<file path="src/rtl/hard_decode_ctrl.sv">
// hard_decode_ctrl: sequences received words through the external combinational
// hard decoder. It holds the code configuration (shadow + active copy), drives one
// word at a time into dec_*, waits DEC_LAT cycles, and captures dec_out into a
// small output FIFO that a valid/ready consumer drains.
module hard_decode_ctrl #(
    parameter int W       = 17,
    parameter int CW      = 32,
    parameter int DEC_LAT = 1,
    parameter int DEPTH   = 4
) (
    input  logic          clk,
    input  logic          rst,
    input  logic          cfg_we,
    input  logic [CW-1:0] cfg_N,
    input  logic [CW-1:0] cfg_n,
    input  logic [CW-1:0] cfg_a,
    output logic          cfg_err,
    input  logic          in_valid,
    output logic          in_ready,
    input  logic [W-1:0]  in_word,
    output logic [W-1:0]  dec_received,
    output logic [CW-1:0] dec_N,
    output logic [CW-1:0] dec_n,
    output logic [CW-1:0] dec_a,
    input  logic [W-1:0]  dec_out,
    output logic          out_valid,
    input  logic          out_ready,
    output logic [W-1:0]  out_word,
    output logic [15:0]   word_cnt
);
    localparam int AW  = $clog2(DEPTH);
    localparam int WCW = (DEC_LAT < 2) ? 1 : $clog2(DEC_LAT + 1);

    typedef enum logic {IDLE, WAIT} state_t;

    state_t          state;
    logic            cfg_valid;
    logic            cfg_pend;
    logic [CW-1:0]   sh_N, sh_n, sh_a;
    logic [WCW-1:0]  wait_cnt;
    logic [W-1:0]    mem [DEPTH];
    logic [AW-1:0]   wr_ptr, rd_ptr;
    logic [AW:0]     count;

    logic            accept, capture, pop;
    logic [CW-1:0]   wmax;

    assign wmax      = CW'(W);
    assign in_ready  = (state == IDLE) && cfg_valid && !cfg_err && !cfg_pend &&
                       (count < (AW+1)'(DEPTH));
    assign accept    = in_valid && in_ready;
    assign capture   = (state == WAIT) && (wait_cnt == WCW'(1));
    assign out_valid = (count != '0);
    assign pop       = out_valid && out_ready;
    assign out_word  = out_valid ? mem[rd_ptr] : '0;

    // Shadow config: any write is held here until the FSM is idle to apply it.
    always_ff @(posedge clk or posedge rst) begin
        if (rst) begin
            sh_N <= '0;
            sh_n <= '0;
            sh_a <= '0;
        end else if (cfg_we) begin
            sh_N <= cfg_N;
            sh_n <= cfg_n;
            sh_a <= cfg_a;
        end
    end

    // Control FSM: applies pending config when idle, otherwise launches and times words.
    always_ff @(posedge clk or posedge rst) begin
        if (rst) begin
            state        <= IDLE;
            cfg_valid    <= 1'b0;
            cfg_pend     <= 1'b0;
            cfg_err      <= 1'b0;
            dec_received <= '0;
            dec_N        <= '0;
            dec_n        <= '0;
            dec_a        <= '0;
            wait_cnt     <= '0;
            word_cnt     <= '0;
        end else begin
            // A write landing on the apply edge stays pending and is applied next.
            if (cfg_we)
                cfg_pend <= 1'b1;
            else if (state == IDLE && cfg_pend)
                cfg_pend <= 1'b0;

            case (state)
                IDLE: begin
                    if (cfg_pend) begin
                        dec_N     <= sh_N;
                        dec_n     <= sh_n;
                        dec_a     <= sh_a;
                        cfg_valid <= 1'b1;
                        word_cnt  <= '0;
                        cfg_err   <= (sh_N == '0) || (sh_N > wmax) ||
                                     (sh_n == '0) || (sh_n > sh_N);
                    end else if (accept) begin
                        dec_received <= in_word;
                        wait_cnt     <= WCW'(DEC_LAT);
                        state        <= WAIT;
                    end
                end
                WAIT: begin
                    if (wait_cnt == WCW'(1)) begin
                        word_cnt <= word_cnt + 16'd1;
                        state    <= IDLE;
                    end else begin
                        wait_cnt <= wait_cnt - WCW'(1);
                    end
                end
                default: state <= IDLE;
            endcase
        end
    end

    // Output FIFO pointers/occupancy; accept gating guarantees a capture never sees it full.
    always_ff @(posedge clk or posedge rst) begin
        if (rst) begin
            wr_ptr <= '0;
            rd_ptr <= '0;
            count  <= '0;
        end else begin
            if (capture) wr_ptr <= wr_ptr + AW'(1);
            if (pop)     rd_ptr <= rd_ptr + AW'(1);
            case ({capture, pop})
                2'b10:   count <= count + (AW+1)'(1);
                2'b01:   count <= count - (AW+1)'(1);
                default: count <= count;
            endcase
        end
    end

    // FIFO storage; contents are don't-care while the entry is not occupied.
    always_ff @(posedge clk) begin
        if (capture) mem[wr_ptr] <= dec_out;
    end
endmodule

</file>
<file path="config.mk">
export PLATFORM = ihp-sg13g2
export DESIGN_NAME = hard_decode_ctrl
export DESIGN_NICKNAME = d
export VERILOG_FILES = /design/src/rtl/hard_decode_ctrl.sv
export SDC_FILE = /design/constraint.sdc
export NUM_CORES = 1
export LEC_CHECK = 0
export BUFFER_PORTS_ARGS = -buffer_cell sg13g2_buf_2
export CORE_MARGIN = 24
export CORE_UTILIZATION = 55
export CTS_CLUSTER_DIAMETER = 30
export DETAILED_ROUTE_END_ITERATION = 7
export PLACE_DENSITY = 0.87
export SLEW_MARGIN = 5
export SYNTH_ARGS = -nofsm -noshare
export SYNTH_HDL_FRONTEND = slang
export SYNTH_SLANG_ARGS = --single-unit
</file>
<file path="constraint.sdc">
create_clock -name clk -period 6.3 [get_ports clk]
set_input_delay 0.63 -clock clk [delete_from_list [all_inputs] [get_ports clk]]
set_output_delay 0.63 -clock clk [all_outputs]
set_load 0.1 [all_outputs]
</file>
==> results of run 1 <==
registers in the layout, summed over array words and instances (netlist names), 2 cells and up:
name	count
wr_ptr	2
rd_ptr	2
sh_a	32
dec_received	17
dec_N	32
dec_n	32
count	3
sh_n	32
dec_a	32
sh_N	32
mem	68
word_cnt	16
through the flow:
stage          hold WS [ns]  instance area [um^2]  total power, W  setup WS [ns]  cells
2_1_floorplan        0.2784                 24300        0.003815          1.454   1026
3_3_place_gp         0.2725                 27020        0.004029          4.230   1337
3_5_place_dp         0.2818                 27020        0.004047          4.186   1337
4_1_cts              0.2826                 31920        0.007291          3.712   1482
5_1_grt              0.2986                 31920        0.007441          3.618   1482
6_report             0.2838                 31920        0.007283          3.727   1482
power groups by stage:
stage / Combinational [W] / Sequential, W / Clock (W)
finish: 0.00114 / 0.00291 / 0.00323
global placement: 0.00111 / 0.00292 / 0
global route: 0.00118 / 0.00293 / 0.00333
floorplan: 0.000592 / 0.00322 / 0
detailed placement: 0.00113 / 0.00292 / 0
CTS: 0.00114 / 0.00291 / 0.00324
cell usage after synthesis (3+ instances only):
| cell type | instances | area (um^2) |
|---|---|---|
| sg13g2_dfrbpq_1 | 305 | 14940 |
| sg13g2_mux2_1 | 255 | 4627 |
| sg13g2_buf_1 | 55 | 399.2 |
| sg13g2_o21ai_1 | 47 | 426.4 |
| sg13g2_nand2_1 | 41 | 297.6 |
| sg13g2_nor2b_1 | 39 | 353.8 |
| sg13g2_xnor2_1 | 24 | 348.4 |
| sg13g2_nand2b_1 | 21 | 190.5 |
| sg13g2_nor2_1 | 21 | 152.4 |
| sg13g2_nor4_1 | 18 | 196.0 |
| sg13g2_mux4_1 | 17 | 647.7 |
| sg13g2_inv_1 | 16 | 87.09 |
| sg13g2_nand4_1 | 14 | 152.4 |
| sg13g2_nor3_1 | 13 | 117.9 |
| sg13g2_a21oi_1 | 12 | 108.9 |
| sg13g2_nand3_1 | 12 | 108.9 |
| sg13g2_xor2_1 | 12 | 174.2 |
| sg13g2_nand3b_1 | 7 | 88.91 |
| sg13g2_buf_2 | 6 | 54.43 |
| sg13g2_a221oi_1 | 4 | 58.06 |
| sg13g2_a21o_1 | 3 | 38.10 |
cells by family (layout without fill, tap and decap cells):
logic type / count (synthesis) / after routing / share of synthesized area
AOI/OAI and AO/OA: 68 / 68 / 0.02743
and+or+nand+nor: 196 / 196 / 0.07521
xor gates and xnor gates: 36 / 36 / 0.02194
DFF: 305 / 305 / 0.6275
muxes: 273 / 273 / 0.2223
other: 1 / 68 / 0.0003048
buffers and inverters: 80 / 536 / 0.02530
area by class of cell:
type / count / area, um^2 / area share
timing repair buffer: 375 / 3235 / 0.1014
inverter: 16 / 87.09 / 0.002729
multi-input combinational: 573 / 8261 / 0.2588
sequential: 305 / 14940 / 0.4681
clock buffer: 105 / 4610 / 0.1444
clock inverter: 40 / 290.3 / 0.009095
tie: 68 / 493.5 / 0.01546
routing by layer:
metal | up-vias | part of all wire | GRT usage
Metal1 | 4613 | - | -
Metal2 | 4413 | 0.56 | 0.2847
Metal3 | 209 | 0.41 | 0.1534
Metal4 | 2 | 0.028 | 0.002718
Metal5 | - | 0.000074 | 0
how the worst min path moves through the flow:
stage	startpoint	to	slack, ns	cells after the start
final	dec_N[29]	dec_N[29]	0.28	2
after global routing	dec_N[29]	dec_N[29]	0.30	2
after CTS	dec_N[28]	dec_N[28]	0.28	2
after detailed placement	dec_n[14]	dec_n[14]	0.28	2
after global placement	dec_N[28]	dec_N[28]	0.27	2
after floorplan	wait_cnt	state	0.28	1
worst min-delay path: stages (launching register included):
cell	delay (ns)
sg13g2_dfrbpq_1	0.17
sg13g2_nand2_1	0.04
sg13g2_o21ai_1	0.04
==> tab_implementation.tex, run 1 <==
\begin{tabular}{lr}
\hline
Metric & Value \\
\hline
\multicolumn{2}{l}{\textbf{Routing}} \\
\quad DRT antenna net count & 0 \\
\quad WL/cell & 36.32 um \\
\quad DRT Pass-1 Iters & 4 \\
\quad Routed via count divided by cell count & between 6 and 7 \\
\quad Iter 0 DRT Violations & roughly 580 \\
\quad Length of routed wiring on Metal2 & 30390 um \\
\quad Total via count in the routed design & just over 9000 \\
\quad Metal3 wire len & 21920 um \\
\quad Detailed-route DRC error count & 0 \\
\quad Total Routed Length & 53820 um \\
\quad Metal4 layer wire length in the routed design & $\sim$1500 um \\
\multicolumn{2}{l}{\textbf{Run status}} \\
\quad Failing checks & max-fanout violations \\
\quad Status & finished with violations \\
\multicolumn{2}{l}{\textbf{Final layout}} \\
\quad End-of-flow core utilization & 0.7524 \\
\quad Ant. Diodes & 0 \\
\quad Share of cells above drive strength 1 & 0.2787 \\
\quad Layout-stage area growth over the synthesis result & 34.04\% \\
\quad Commonest non-fill, non-tap cell in the layout & sg13g2\_dfrbpq\_1 \\
\quad Most frequent cells in the layout & 305 x sg13g2\_dfrbpq\_1, 283 x sg13g2\_buf\_2, 255 x sg13g2\_mux2\_1, 98 x sg13g2\_buf\_16, 92 x sg13g2\_buf\_1 \\
\quad \# nets final & 1565 \\
\quad Final-layout fill cell count & 1440 \\
\multicolumn{2}{l}{\textbf{Clocking}} \\
\quad Post-CTS Setup Bufs & 0 \\
\quad CTS clk-pin slew, worst paths & around 0.02 ns \\
\quad Number of gates resized after CTS & 0 \\
\quad H-tree depth reported by CTS & 4 \\
\quad TritonCTS clock tree & done \\
\quad Clock tree root buffer cell & sg13g2\_buf\_8 \\
\quad Number of buffers inserted by hold repair at cts & 0 \\
\quad Clock insertion delay at the later pin of the skew report & approximately 0.40 ns \\
\quad Clk sinks & 305 \\
\quad CTS Buf Count & 91 \\
\quad Clk buf depth & 3 \\
\multicolumn{2}{l}{\textbf{STA}} \\
\quad Maximum frequency from static timing analysis & around 0.39 GHz \\
\quad Tightest slew margin relative to the limit & 0.7974 \\
\quad Final hold viol count & 0 \\
\quad Final setup violating endpoints & 0 \\
\quad Worst Tran Pin Value & 0.5079 ns \\
\quad Count of final max-slew check failures & 0 \\
\quad Final Cycle Share & 0.4084 \\
\quad Fin crit period & 2.573 ns \\
\quad Unrepaired setup endpoints after global routing & false \\
\quad Max-fanout violation count & 1 \\
\quad Final worst clock skew & 0.01232 ns \\
\quad Setup TNS & 0 ns \\
\multicolumn{2}{l}{\textbf{Synth}} \\
\quad Count of state elements after synthesis & 305 \\
\quad Mean post-synth cell area & 24.83 um\^{}2 \\
\quad Area of the mapped netlist & 23810 um\^{}2 \\
\quad Total of warnings raised by yosys & 1 \\
\quad Most used flip-flop cell after synthesis & sg13g2\_dfrbpq\_1 \\
\quad Sequential element share of the synthesized area & 0.6275 \\
\quad Distinct cell type count after synthesis & 34 \\
\quad Synthesized netlist cell count & roughly 960 \\
\multicolumn{2}{l}{\textbf{GRT}} \\
\quad Total track usage & 0.1066 \\
\quad Pin count of the biggest net entering global routing & 17 \\
\quad Initial antenna violation count & 0 \\
\quad Number of global-route vias before repair & between 9000 and 10000 \\
\quad Remaining global-route overflow & 0 \\
\quad Global-route wire length before repair & 79210 um \\
\multicolumn{2}{l}{\textbf{Pwr}} \\
\quad Internal power & 0.005531 W \\
\quad Clock network power share & 0.444 \\
\quad Part of the power in combinational logic & 0.156 \\
\quad Flop pwr share & 0.400 \\
\quad Reported net switching power & between 0.0015 and 0.002 W \\
\quad Standby leakage power & 1005 nW \\
\quad Maximum vdd ir drop & 2.174 mV \\
\quad Switching power share of the total & 0.2404 \\
\quad Cell area power density & 228.2 nW/um\^{}2 \\
\multicolumn{2}{l}{\textbf{Worst setup path}} \\
\quad Slowest Stage Delay on Critical Path & approximately 0.36 ns \\
\quad FF-to-FF Start & cfg\_pend \\
\quad Critical Path Source & rd\_ptr[0] \\
\quad Largest delay share family, worst path & buffers and inverters \\
\quad Termination of the worst setup path & out\_word[13] \\
\quad Endpoint kind of the worst setup timing path & output port \\
\quad Slowest library cell on the worst path & sg13g2\_buf\_1 \\
\quad Required time reported for the critical path endpoint & 5.67 ns \\
\quad Worst path cell trace & buf\_1 -> buf\_1 -> mux4\_1 -> nor2b\_1 -> buf\_2 \\
\quad WS Path Type & register to output port \\
\quad Worst endpoint data arrival time & 1.94 ns \\
\quad Worst-path maximum fanout & 6 \\
\quad Worst reg2reg setup slack & 4.27 ns \\
\quad Worst R2R End & dec\_N[13] \\
\quad Depth of the most critical reg-to-reg path & 7 \\
\quad Critical path startpoint category & register \\
\quad Number of buffer and inverter instances along the worst setup path & 3 \\
\quad Worst path depth & 5 \\
\quad Worst path most repeated cell & sg13g2\_buf\_1 \\
\multicolumn{2}{l}{\textbf{Die}} \\
\quad Number of tap cells inserted & 0 \\
\quad Top-level I/O count & 284 \\
\quad Height of the die & about 260 um \\
\quad Core Region & between 40000 and 50000 um\^{}2 \\
\quad Die X & 256.1 um \\
\quad Starting Density & 0.5613 \\
\quad Standard-cell row count & 54 \\
\quad Total die area & 65570 um\^{}2 \\
\multicolumn{2}{l}{\textbf{Place}} \\
\quad Post-detailed-placement half-perimeter wirelength & between 30000 and 40000 um \\
\quad Final weighted congestion in routability-driven placement & 0.5988 \\
\quad Number of buffer cells added on primary ports & between 200 and 300 \\
\multicolumn{2}{l}{\textbf{Job}} \\
\quad Count of max-cap constraint violations & 0 \\
\multicolumn{2}{l}{\textbf{Min path}} \\
\quad Path category of the worst min-delay check & register to register \\
\hline
\end{tabular}
No activity file was read; power rests on OpenSTA's default activity.
==> run 2, diff against run 1 <==
==> constraint.sdc (replaced) <==
create_clock -name clk -period 2.38 [get_ports clk]
set_input_delay 0.238 -clock clk [delete_from_list [all_inputs] [get_ports clk]]
set_output_delay 0.238 -clock clk [all_outputs]
set_load 0.1 [all_outputs]
==> run 2 against run 1 <==
The flow still finishes with violations (max-fanout violations). Flip-flop and latch count is the same. Setup slack lost 3.3 ns. Worst hold slack lost 0.25 ns. Register-to-register slack lost 3.5 ns. Critical path depth shrank 1. Utilization grew 2.8 points. Power grew to 2.7 times the previous value. Sequential share of layout area shrank 1.7 points. Clock-buffer cell count grew 16. First-iteration DRC count grew 26%. Sequential power grew to 2.7 times the previous value. Non-clock buffer count grew 54.
==> tab_implementation.tex, run 2 (synthesis gave the netlist of run 1 again) <==
\begin{tabular}{lr}
\hline
Metric & Value \\
\hline
\multicolumn{2}{l}{\textbf{Pwr}} \\
\quad Switching power share of the total & 0.2377 (-0.002781) \\
\quad Clock network power share & 0.456 (+0.012) \\
\quad Cell area power density & 601.6 nW/um\^{}2 (+160\%) \\
\quad Flop pwr share & 0.388 (-0.012) \\
\quad Part of the power in combinational logic & 0.156 (about the same) \\
\quad Internal power & 0.01518 W (+170\%) \\
\quad Standby leakage power & 961.6 nW (-4.3\%) \\
\quad Maximum vdd ir drop & 4.877 mV (+120\%) \\
\quad Reported net switching power & 0.004733 W (+170\%) \\
\multicolumn{2}{l}{\textbf{Clocking}} \\
\quad Number of buffers inserted by hold repair at cts & 1 (+1) \\
\quad Number of gates resized after CTS & 0 (unchanged) \\
\quad Post-CTS Setup Bufs & 0 (unchanged) \\
\quad Clock insertion delay at the later pin of the skew report & 0.40 ns (about the same) \\
\quad Clk buf depth & 3 (unchanged) \\
\quad Clock tree root buffer cell & sg13g2\_buf\_8 \\
\quad H-tree depth reported by CTS & 4 (unchanged) \\
\quad CTS clk-pin slew, worst paths & 0.02 ns (about the same) \\
\quad CTS Buf Count & 96 (+5.5\%) \\
\quad TritonCTS clock tree & done \\
\quad Clk sinks & 305 (unchanged) \\
\multicolumn{2}{l}{\textbf{Place}} \\
\quad Number of buffer cells added on primary ports & 283 (unchanged) \\
\quad Placement-stage worst setup slack & 0.8813 ns (-3.305 ns) \\
\quad Post-detailed-placement half-perimeter wirelength & 39030 um (+1.4\%) \\
\quad Final weighted congestion in routability-driven placement & 0.5841 (-2.5\%) \\
\quad Placed Area & 27110 um\^{}2 (+0.36\%) \\
\multicolumn{2}{l}{\textbf{GRT}} \\
\quad Number of global-route vias before repair & 9825 (+1.3\%) \\
\quad Remaining global-route overflow & 0 (unchanged) \\
\quad Total track usage & 0.1065 (-0.0001318) \\
\quad Initial antenna violation count & 0 (unchanged) \\
\quad Pin count of the biggest net entering global routing & 17 (unchanged) \\
\quad Global-route wire length before repair & 79390 um (+0.23\%) \\
\multicolumn{2}{l}{\textbf{Final layout}} \\
\quad Final-layout fill cell count & 1345 (-6.6\%) \\
\quad Commonest non-fill, non-tap cell in the layout & sg13g2\_dfrbpq\_1 \\
\quad Summed area of non-filler cells in the final layout & 33100 um\^{}2 (+3.7\%) \\
\quad \# nets final & 1624 (+3.8\%) \\
\quad Ant. Diodes & 0 (unchanged) \\
\quad Top register by number of flip-flops & mem \\
\quad Most frequent cells in the layout & 305 x sg13g2\_dfrbpq\_1, 290 x sg13g2\_buf\_2, 255 x sg13g2\_mux2\_1, 99 x sg13g2\_buf\_16, 91 x sg13g2\_buf\_1 \\
\quad Number of flip-flops under the largest register name & 68 (unchanged) \\
\quad Layout-stage area growth over the synthesis result & 39.02\% \\
\quad Share of cells above drive strength 1 & 0.2798 (+0.001115) \\
\multicolumn{2}{l}{\textbf{STA}} \\
\quad Maximum frequency from static timing analysis & 0.5154 GHz \\
\quad Setup TNS & 0 ns (unchanged) \\
\quad Final worst clock skew & 0.01892 ns (+0.006599 ns) \\
\quad Final setup violating endpoints & 0 (unchanged) \\
\quad Fin crit period & 1.940 ns \\
\quad Tightest slew margin relative to the limit & 0.7909 (-0.006585) \\
\quad Count of final max-slew check failures & 0 (unchanged) \\
\quad Max-fanout violation count & 1 (unchanged) \\
\quad Final hold viol count & 0 (unchanged) \\
\quad Worst Hold Slack & 0.03791 ns (-0.2459 ns) \\
\quad Worst Tran Pin Value & 0.5244 ns (+0.01651 ns) \\
\quad Final Cycle Share & 0.8152 \\
\quad Final worst setup slack & 0.4399 ns (-3.287 ns) \\
\quad Unrepaired setup endpoints after global routing & false \\
\multicolumn{2}{l}{\textbf{Worst setup path}} \\
\quad Worst-path maximum fanout & 8 (+2) \\
\quad Worst endpoint data arrival time & 1.70 ns (-0.24 ns) \\
\quad Slowest library cell on the worst path & sg13g2\_buf\_1 \\
\quad Required time reported for the critical path endpoint & 2.14 ns (-3.53 ns) \\
\quad WS Path Type & register to output port \\
\quad Worst R2R End & word\_cnt[14] \\
\quad Worst reg2reg setup slack & 0.81 ns (-3.46 ns) \\
\quad Termination of the worst setup path & out\_word[16] \\
\quad Worst path cell trace & buf\_1 -> mux4\_1 -> nor2b\_1 -> buf\_2 \\
\quad FF-to-FF Start & word\_cnt[2] \\
\quad Critical path startpoint category & register \\
\quad Endpoint kind of the worst setup timing path & output port \\
\quad Slowest Stage Delay on Critical Path & 0.38 ns (+0.02 ns) \\
\quad Depth of the most critical reg-to-reg path & 7 (unchanged) \\
\quad Critical Path Source & rd\_ptr[0] \\
\multicolumn{2}{l}{\textbf{Routing}} \\
\quad Iter 0 DRT Violations & 730 (+26\%) \\
\quad Metal3 wire len & 22870 um (+4.3\%) \\
\quad Length of routed wiring on Metal2 & 33550 um (+10\%) \\
\quad Top routing layer in use & Metal5 \\
\quad Total Routed Length & 59120 um (+9.8\%) \\
\quad Routed via count divided by cell count & 6.451 (+3.5\%) \\
\quad DRT antenna net count & 0 (unchanged) \\
\quad Total via count in the routed design & 9960 (+7.8\%) \\
\quad Detailed-route DRC error count & 0 (unchanged) \\
\quad WL/cell & 38.29 um (+5.4\%) \\
\quad DRT Pass-1 Iters & 5 (+1) \\
\quad Metal4 layer wire length in the routed design & 2635 um (+75\%) \\
\multicolumn{2}{l}{\textbf{Die}} \\
\quad Die X & 256.1 um (unchanged) \\
\quad Core Region & 42420 um\^{}2 (unchanged) \\
\quad Top-level I/O count & 284 (unchanged) \\
\quad Height of the die & 256.1 um (unchanged) \\
\quad Total die area & 65570 um\^{}2 (unchanged) \\
\quad Starting Density & 0.5613 (unchanged) \\
\quad Standard-cell row count & 54 (unchanged) \\
\quad Number of tap cells inserted & 0 (unchanged) \\
\multicolumn{2}{l}{\textbf{Run status}} \\
\quad Status & finished with violations \\
\quad Failing checks & max-fanout violations \\
\multicolumn{2}{l}{\textbf{Min path}} \\
\quad Hold Path Origin & cfg\_a[17] \\
\quad Path category of the worst min-delay check & input pin to register \\
\multicolumn{2}{l}{\textbf{Job}} \\
\quad Count of max-cap constraint violations & 0 (unchanged) \\
\hline
\end{tabular}
==> run 2: changes by cell type in the layout (fill, tap and decap cells not counted), moves of 2 or more <==
cell,change
sg13g2_dlygate4sd3_1,+47
sg13g2_buf_8,+16
sg13g2_buf_2,+7
sg13g2_inv_4,-5
sg13g2_inv_1,-2
==> run 2: critical path, delay by kind of cell (launching register included) <==
| family | cells | cell delay (ns) |
|---|---|---|
| buffers and inverters | 2 | 0.61 |
| multiplexers | 1 | 0.28 |
| AND/OR/NAND/NOR | 1 | 0.12 |
| flip-flops | 1 | 0.29 |
==> run 2: worst min path at each step <==
stage	endpoint	cells past startpoint	slack (ns)
after floorplan	state	1	0.28
after global placement	dec_n[3]	2	0.27
after detailed placement	dec_n[2]	2	0.28
after CTS	sh_n[6]	3	0.002
after global routing	sh_N[28]	3	-0.002
final	sh_a[17]	2	0.04
==> run 2: routing by layer <==
layer | global-route usage | up-vias
Metal1 | - | 4730
Metal2 | 0.2827 | 4811
Metal3 | 0.1562 | 408
Metal4 | 0.0004641 | 11
Metal5 | 0 | -
==> run 2: power groups by stage <==
stage | logic [W] | registers, W | clock network, W
5_1_grt | 0.00321 | 0.00776 | 0.00936
3_5_place_dp | 0.00298 | 0.00774 | 0
3_3_place_gp | 0.00294 | 0.00772 | 0
6_report | 0.00310 | 0.00772 | 0.00909
4_1_cts | 0.00303 | 0.00771 | 0.00907
2_1_floorplan | 0.00157 | 0.00847 | 0
==> run 2: cell type report <==
cell class,instances,area (um^2),area share
repair buffers,429,4082,0.1233
clock buffers,121,5010,0.1513
clock inverters,32,212.3,0.006413
multi-input cells,573,8272,0.2499
flip-flops and latches,305,14940,0.4514
inverters,16,92.53,0.002795
tie cells,68,493.5,0.01491
==> run 2: through the flow <==
stage               instances  power (W)  utilization
floorplan                1026    0.01003            -
global placement         1344    0.01066       0.6391
detailed placement       1344    0.01072       0.6391
CTS                      1498    0.01980       0.7626
global route             1544    0.02034       0.7803
finish                   1544    0.01992       0.7803
==> run 3, diff against run 2 <==
--- a/config.mk
+++ b/config.mk
@@ -7,10 +7,10 @@
 export LEC_CHECK = 0
 export BUFFER_PORTS_ARGS = -buffer_cell sg13g2_buf_2
 export CORE_MARGIN = 24
-export CORE_UTILIZATION = 55
+export CORE_UTILIZATION = 50
 export CTS_CLUSTER_DIAMETER = 30
 export DETAILED_ROUTE_END_ITERATION = 7
-export PLACE_DENSITY = 0.87
+export PLACE_DENSITY = 0.84
 export SLEW_MARGIN = 5
 export SYNTH_ARGS = -nofsm -noshare
 export SYNTH_HDL_FRONTEND = slang
==> constraint.sdc (replaced) <==
create_clock -name clk -period 1.73 [get_ports clk]
set_input_delay 0.173 -clock clk [delete_from_list [all_inputs] [get_ports clk]]
set_output_delay 0.173 -clock clk [all_outputs]
set_load 0.1 [all_outputs]
==> run 3 against run 2 <==
The flow still finishes with violations (max-fanout violations). Cell area rose by 4.3%. Clock power rose by 36%. Critical path depth did not move. Sequential share of layout area shrank 1.9 points. Via count grew 1.7%. Setup slack got worse by 0.34 ns. Global-route usage rose by 0.40 points. Combinational power up 43%. Power grew 38%. Largest power group unchanged. Routed wire length grew 2.4%. Flip-flop and latch count did not move. Utilization down 4.5 points.
==> tab_implementation.tex, run 3 (synthesis gave the netlist of run 1 again) <==
\begin{tabular}{lr}
\hline
Metric & Value \\
\hline
\multicolumn{2}{l}{\textbf{Clocking}} \\
\quad Clock tree root buffer cell & sg13g2\_buf\_8 \\
\quad CTS clk-pin slew, worst paths & 0.02 ns (about the same) \\
\quad TritonCTS clock tree & done \\
\quad Post-CTS Setup Bufs & 0 (unchanged) \\
\quad Clk sinks & 305 (unchanged) \\
\quad CTS Buf Count & 94 (-2.1\%) \\
\quad Clock insertion delay at the later pin of the skew report & 0.40 ns (about the same) \\
\quad H-tree depth reported by CTS & 4 (unchanged) \\
\quad Clk buf depth & 3 (unchanged) \\
\multicolumn{2}{l}{\textbf{Worst setup path}} \\
\quad Worst endpoint data arrival time & 1.46 ns (-0.24 ns) \\
\quad Required time reported for the critical path endpoint & 1.56 ns (-0.58 ns) \\
\quad WS Path Type & register to output port \\
\quad Critical path startpoint category & register \\
\quad Worst-path maximum fanout & 5 (-3) \\
\quad Endpoint kind of the worst setup timing path & output port \\
\multicolumn{2}{l}{\textbf{Routing}} \\
\quad WL/cell & 37.13 um (-3.0\%) \\
\quad Total via count in the routed design & 10130 (+1.7\%) \\
\quad DRT antenna net count & 0 (unchanged) \\
\quad Detailed-route DRC error count & 0 (unchanged) \\
\quad DRT Pass-1 Iters & 5 (unchanged) \\
\quad Total Routed Length & 60520 um (+2.4\%) \\
\quad Routed via count divided by cell count & 6.213 (-3.7\%) \\
\quad Iter 0 DRT Violations & 729 (-0.14\%) \\
\multicolumn{2}{l}{\textbf{Die}} \\
\quad Total die area & 70880 um\^{}2 (+8.1\%) \\
\quad Core Region & 46950 um\^{}2 (+11\%) \\
\quad Top-level I/O count & 284 (unchanged) \\
\quad Height of the die & 266.2 um (+4.0\%) \\
\quad Die X & 266.2 um (+4.0\%) \\
\quad Standard-cell row count & 57 (+5.6\%) \\
\quad Number of tap cells inserted & 0 (unchanged) \\
\quad Starting Density & 0.5071 (-0.05414) \\
\multicolumn{2}{l}{\textbf{GRT}} \\
\quad Initial antenna violation count & 0 (unchanged) \\
\quad Pin count of the biggest net entering global routing & 17 (unchanged) \\
\quad Number of global-route vias before repair & 10500 (+6.8\%) \\
\quad Layer with the highest usage & Metal2 \\
\quad Total track usage & 0.1104 (+0.003962) \\
\quad Metal4 Track Usage GR & 0.003572 (+0.003108) \\
\quad Global Route Metal3 Usage & 0.1512 (-0.005081) \\
\quad Global-route wire length before repair & 87250 um (+9.9\%) \\
\quad Remaining global-route overflow & 0 (unchanged) \\
\quad Metal2 track demand over resource & 0.3039 (+0.02120) \\
\multicolumn{2}{l}{\textbf{Pwr}} \\
\quad Switching power share of the total & 0.2377 (about the same) \\
\quad Standby leakage power & 1174 nW (+22\%) \\
\quad Internal power & 0.02090 W (+38\%) \\
\quad Part of the power in combinational logic & 0.162 (+0.006) \\
\quad Maximum vdd ir drop & 14.97 mV (+210\%) \\
\quad Clock network power share & 0.451 (-0.005) \\
\quad Cell area power density & 793.7 nW/um\^{}2 (+32\%) \\
\quad Flop pwr share & 0.388 (about the same) \\
\quad Reported net switching power & 0.006517 W (+38\%) \\
\multicolumn{2}{l}{\textbf{Place}} \\
\quad Post-detailed-placement half-perimeter wirelength & 39710 um (+1.7\%) \\
\quad Final weighted congestion in routability-driven placement & 0.5745 (-1.6\%) \\
\quad Number of buffer cells added on primary ports & 283 (unchanged) \\
\quad Placement-stage worst setup slack & 0.3451 ns (-0.5362 ns) \\
\quad Placed Area & 27230 um\^{}2 (+0.43\%) \\
\multicolumn{2}{l}{\textbf{STA}} \\
\quad Final Cycle Share & 0.9446 \\
\quad Tightest slew margin relative to the limit & 0.8467 (+0.05581) \\
\quad Count of final max-slew check failures & 0 (unchanged) \\
\quad Final setup violating endpoints & 0 (unchanged) \\
\quad Fin crit period & 1.634 ns \\
\quad Worst Tran Pin Value & 0.3845 ns (-0.1399 ns) \\
\quad Final worst setup slack & 0.09584 ns (-0.3440 ns) \\
\quad Max-fanout violation count & 1 (unchanged) \\
\quad Maximum frequency from static timing analysis & 0.6119 GHz \\
\quad Final hold viol count & 0 (unchanged) \\
\quad Worst Hold Slack & 0.06050 ns (+0.02258 ns) \\
\quad Final worst clock skew & 0.01512 ns (-0.003796 ns) \\
\multicolumn{2}{l}{\textbf{Final layout}} \\
\quad Layout-stage area growth over the synthesis result & 45.06\% \\
\quad Summed area of non-filler cells in the final layout & 34540 um\^{}2 (+4.3\%) \\
\quad Top register by number of flip-flops & mem \\
\quad Commonest non-fill, non-tap cell in the layout & sg13g2\_dfrbpq\_1 \\
\quad \# nets final & 1711 (+5.4\%) \\
\quad End-of-flow core utilization & 0.7357 (-0.04462) \\
\quad Share of cells above drive strength 1 & 0.2761 (-0.003719) \\
\quad Number of flip-flops under the largest register name & 68 (unchanged) \\
\quad Most frequent cells in the layout & 305 x sg13g2\_dfrbpq\_1, 300 x sg13g2\_buf\_2, 255 x sg13g2\_mux2\_1, 130 x sg13g2\_dlygate4sd3\_1, 99 x sg13g2\_buf\_16 \\
\quad Ant. Diodes & 0 (unchanged) \\
\multicolumn{2}{l}{\textbf{Min path}} \\
\quad Path category of the worst min-delay check & input pin to register \\
\multicolumn{2}{l}{\textbf{Run status}} \\
\quad Failing checks & max-fanout violations \\
\quad Status & finished with violations \\
\multicolumn{2}{l}{\textbf{Job}} \\
\quad Count of max-cap constraint violations & 0 (unchanged) \\
\hline
\end{tabular}
run 3: cell count changes in the layout (fill, tap and decap cells not counted):
| cell | delta |
|---|---|
| sg13g2_buf_1 | -12 |
| sg13g2_inv_1 | -3 |
| sg13g2_dlygate4sd3_1 | +83 |
| sg13g2_buf_4 | +6 |
| sg13g2_buf_8 | -1 |
| sg13g2_inv_4 | +3 |
| sg13g2_buf_2 | +10 |
run 3: power by group through the flow:
stage | clock network, W | logic, W | registers (W)
global placement | 0 | 0.00408 | 0.0106
floorplan | 0 | 0.00215 | 0.0116
detailed placement | 0 | 0.00412 | 0.0106
CTS | 0.0123 | 0.00436 | 0.0106
finish | 0.0124 | 0.00443 | 0.0106
global route | 0.0127 | 0.00459 | 0.0107
run 3: path summary, 6_finish.rpt:
check,from,cells past startpoint,end,slack (ns)
setup / recovery,rd_ptr[0],4,out_word[1],0.1
hold / removal,cfg_we,2,sh_a[16],0.06
setup reg to reg,sh_N[30],7,cfg_err,0.31
hold reg to reg,dec_N[7],2,dec_N[7],0.29
max in group asynchronous,rst,5,dec_N[16],1.06
min in group asynchronous,rst,3,dec_n[1],0.14
run 3: layout make-up:
type                            count  area [um^2]
Sequential cell                   305        14940
Fill cell                        1664        12410
Multi-Input combinational cell    573         8272
Timing Repair Buffer              518         5576
Clock buffer                      118         4939
Tie cell                           68        493.5
Clock inverter                     32        228.6
Inverter                           16        92.53
run 3: what timing repair did:
| item | CTS | global route |
|---|---|---|
| hold buffers | 130 | 0 |
| endpoints found under the setup margin | 0 | 16 |
| hold endpoints to repair | 177 | 0 |
| resized for setup | 0 | 6 |
run 3: layer usage:
metal / vias up / wire (um) / share of wire
Metal1: 4912 / - / -
Metal2: 4860 / 34530 / 0.57
Metal3: 353 / 23620 / 0.39
Metal4: 2 / 2365 / 0.039
Metal5: - / 4 / 0.000066
run 3: metrics by stage:
stage	power, W	TNS, ns	cells
after floorplan	0.01380	-3.150	1026
after global placement	0.01471	0	1350
after detailed placement	0.01477	0	1350
after CTS	0.02731	0	1630
after global routing	0.02801	-0.005558	1630
final	0.02742	0	1630
run 3: worst max-delay path, cell delays in order (launching register included):
cell	delay, ns
sg13g2_dfrbpq_1	0.28
sg13g2_buf_2	0.21
sg13g2_mux4_1	0.20
sg13g2_nor2b_1	0.12
sg13g2_buf_2	0.25
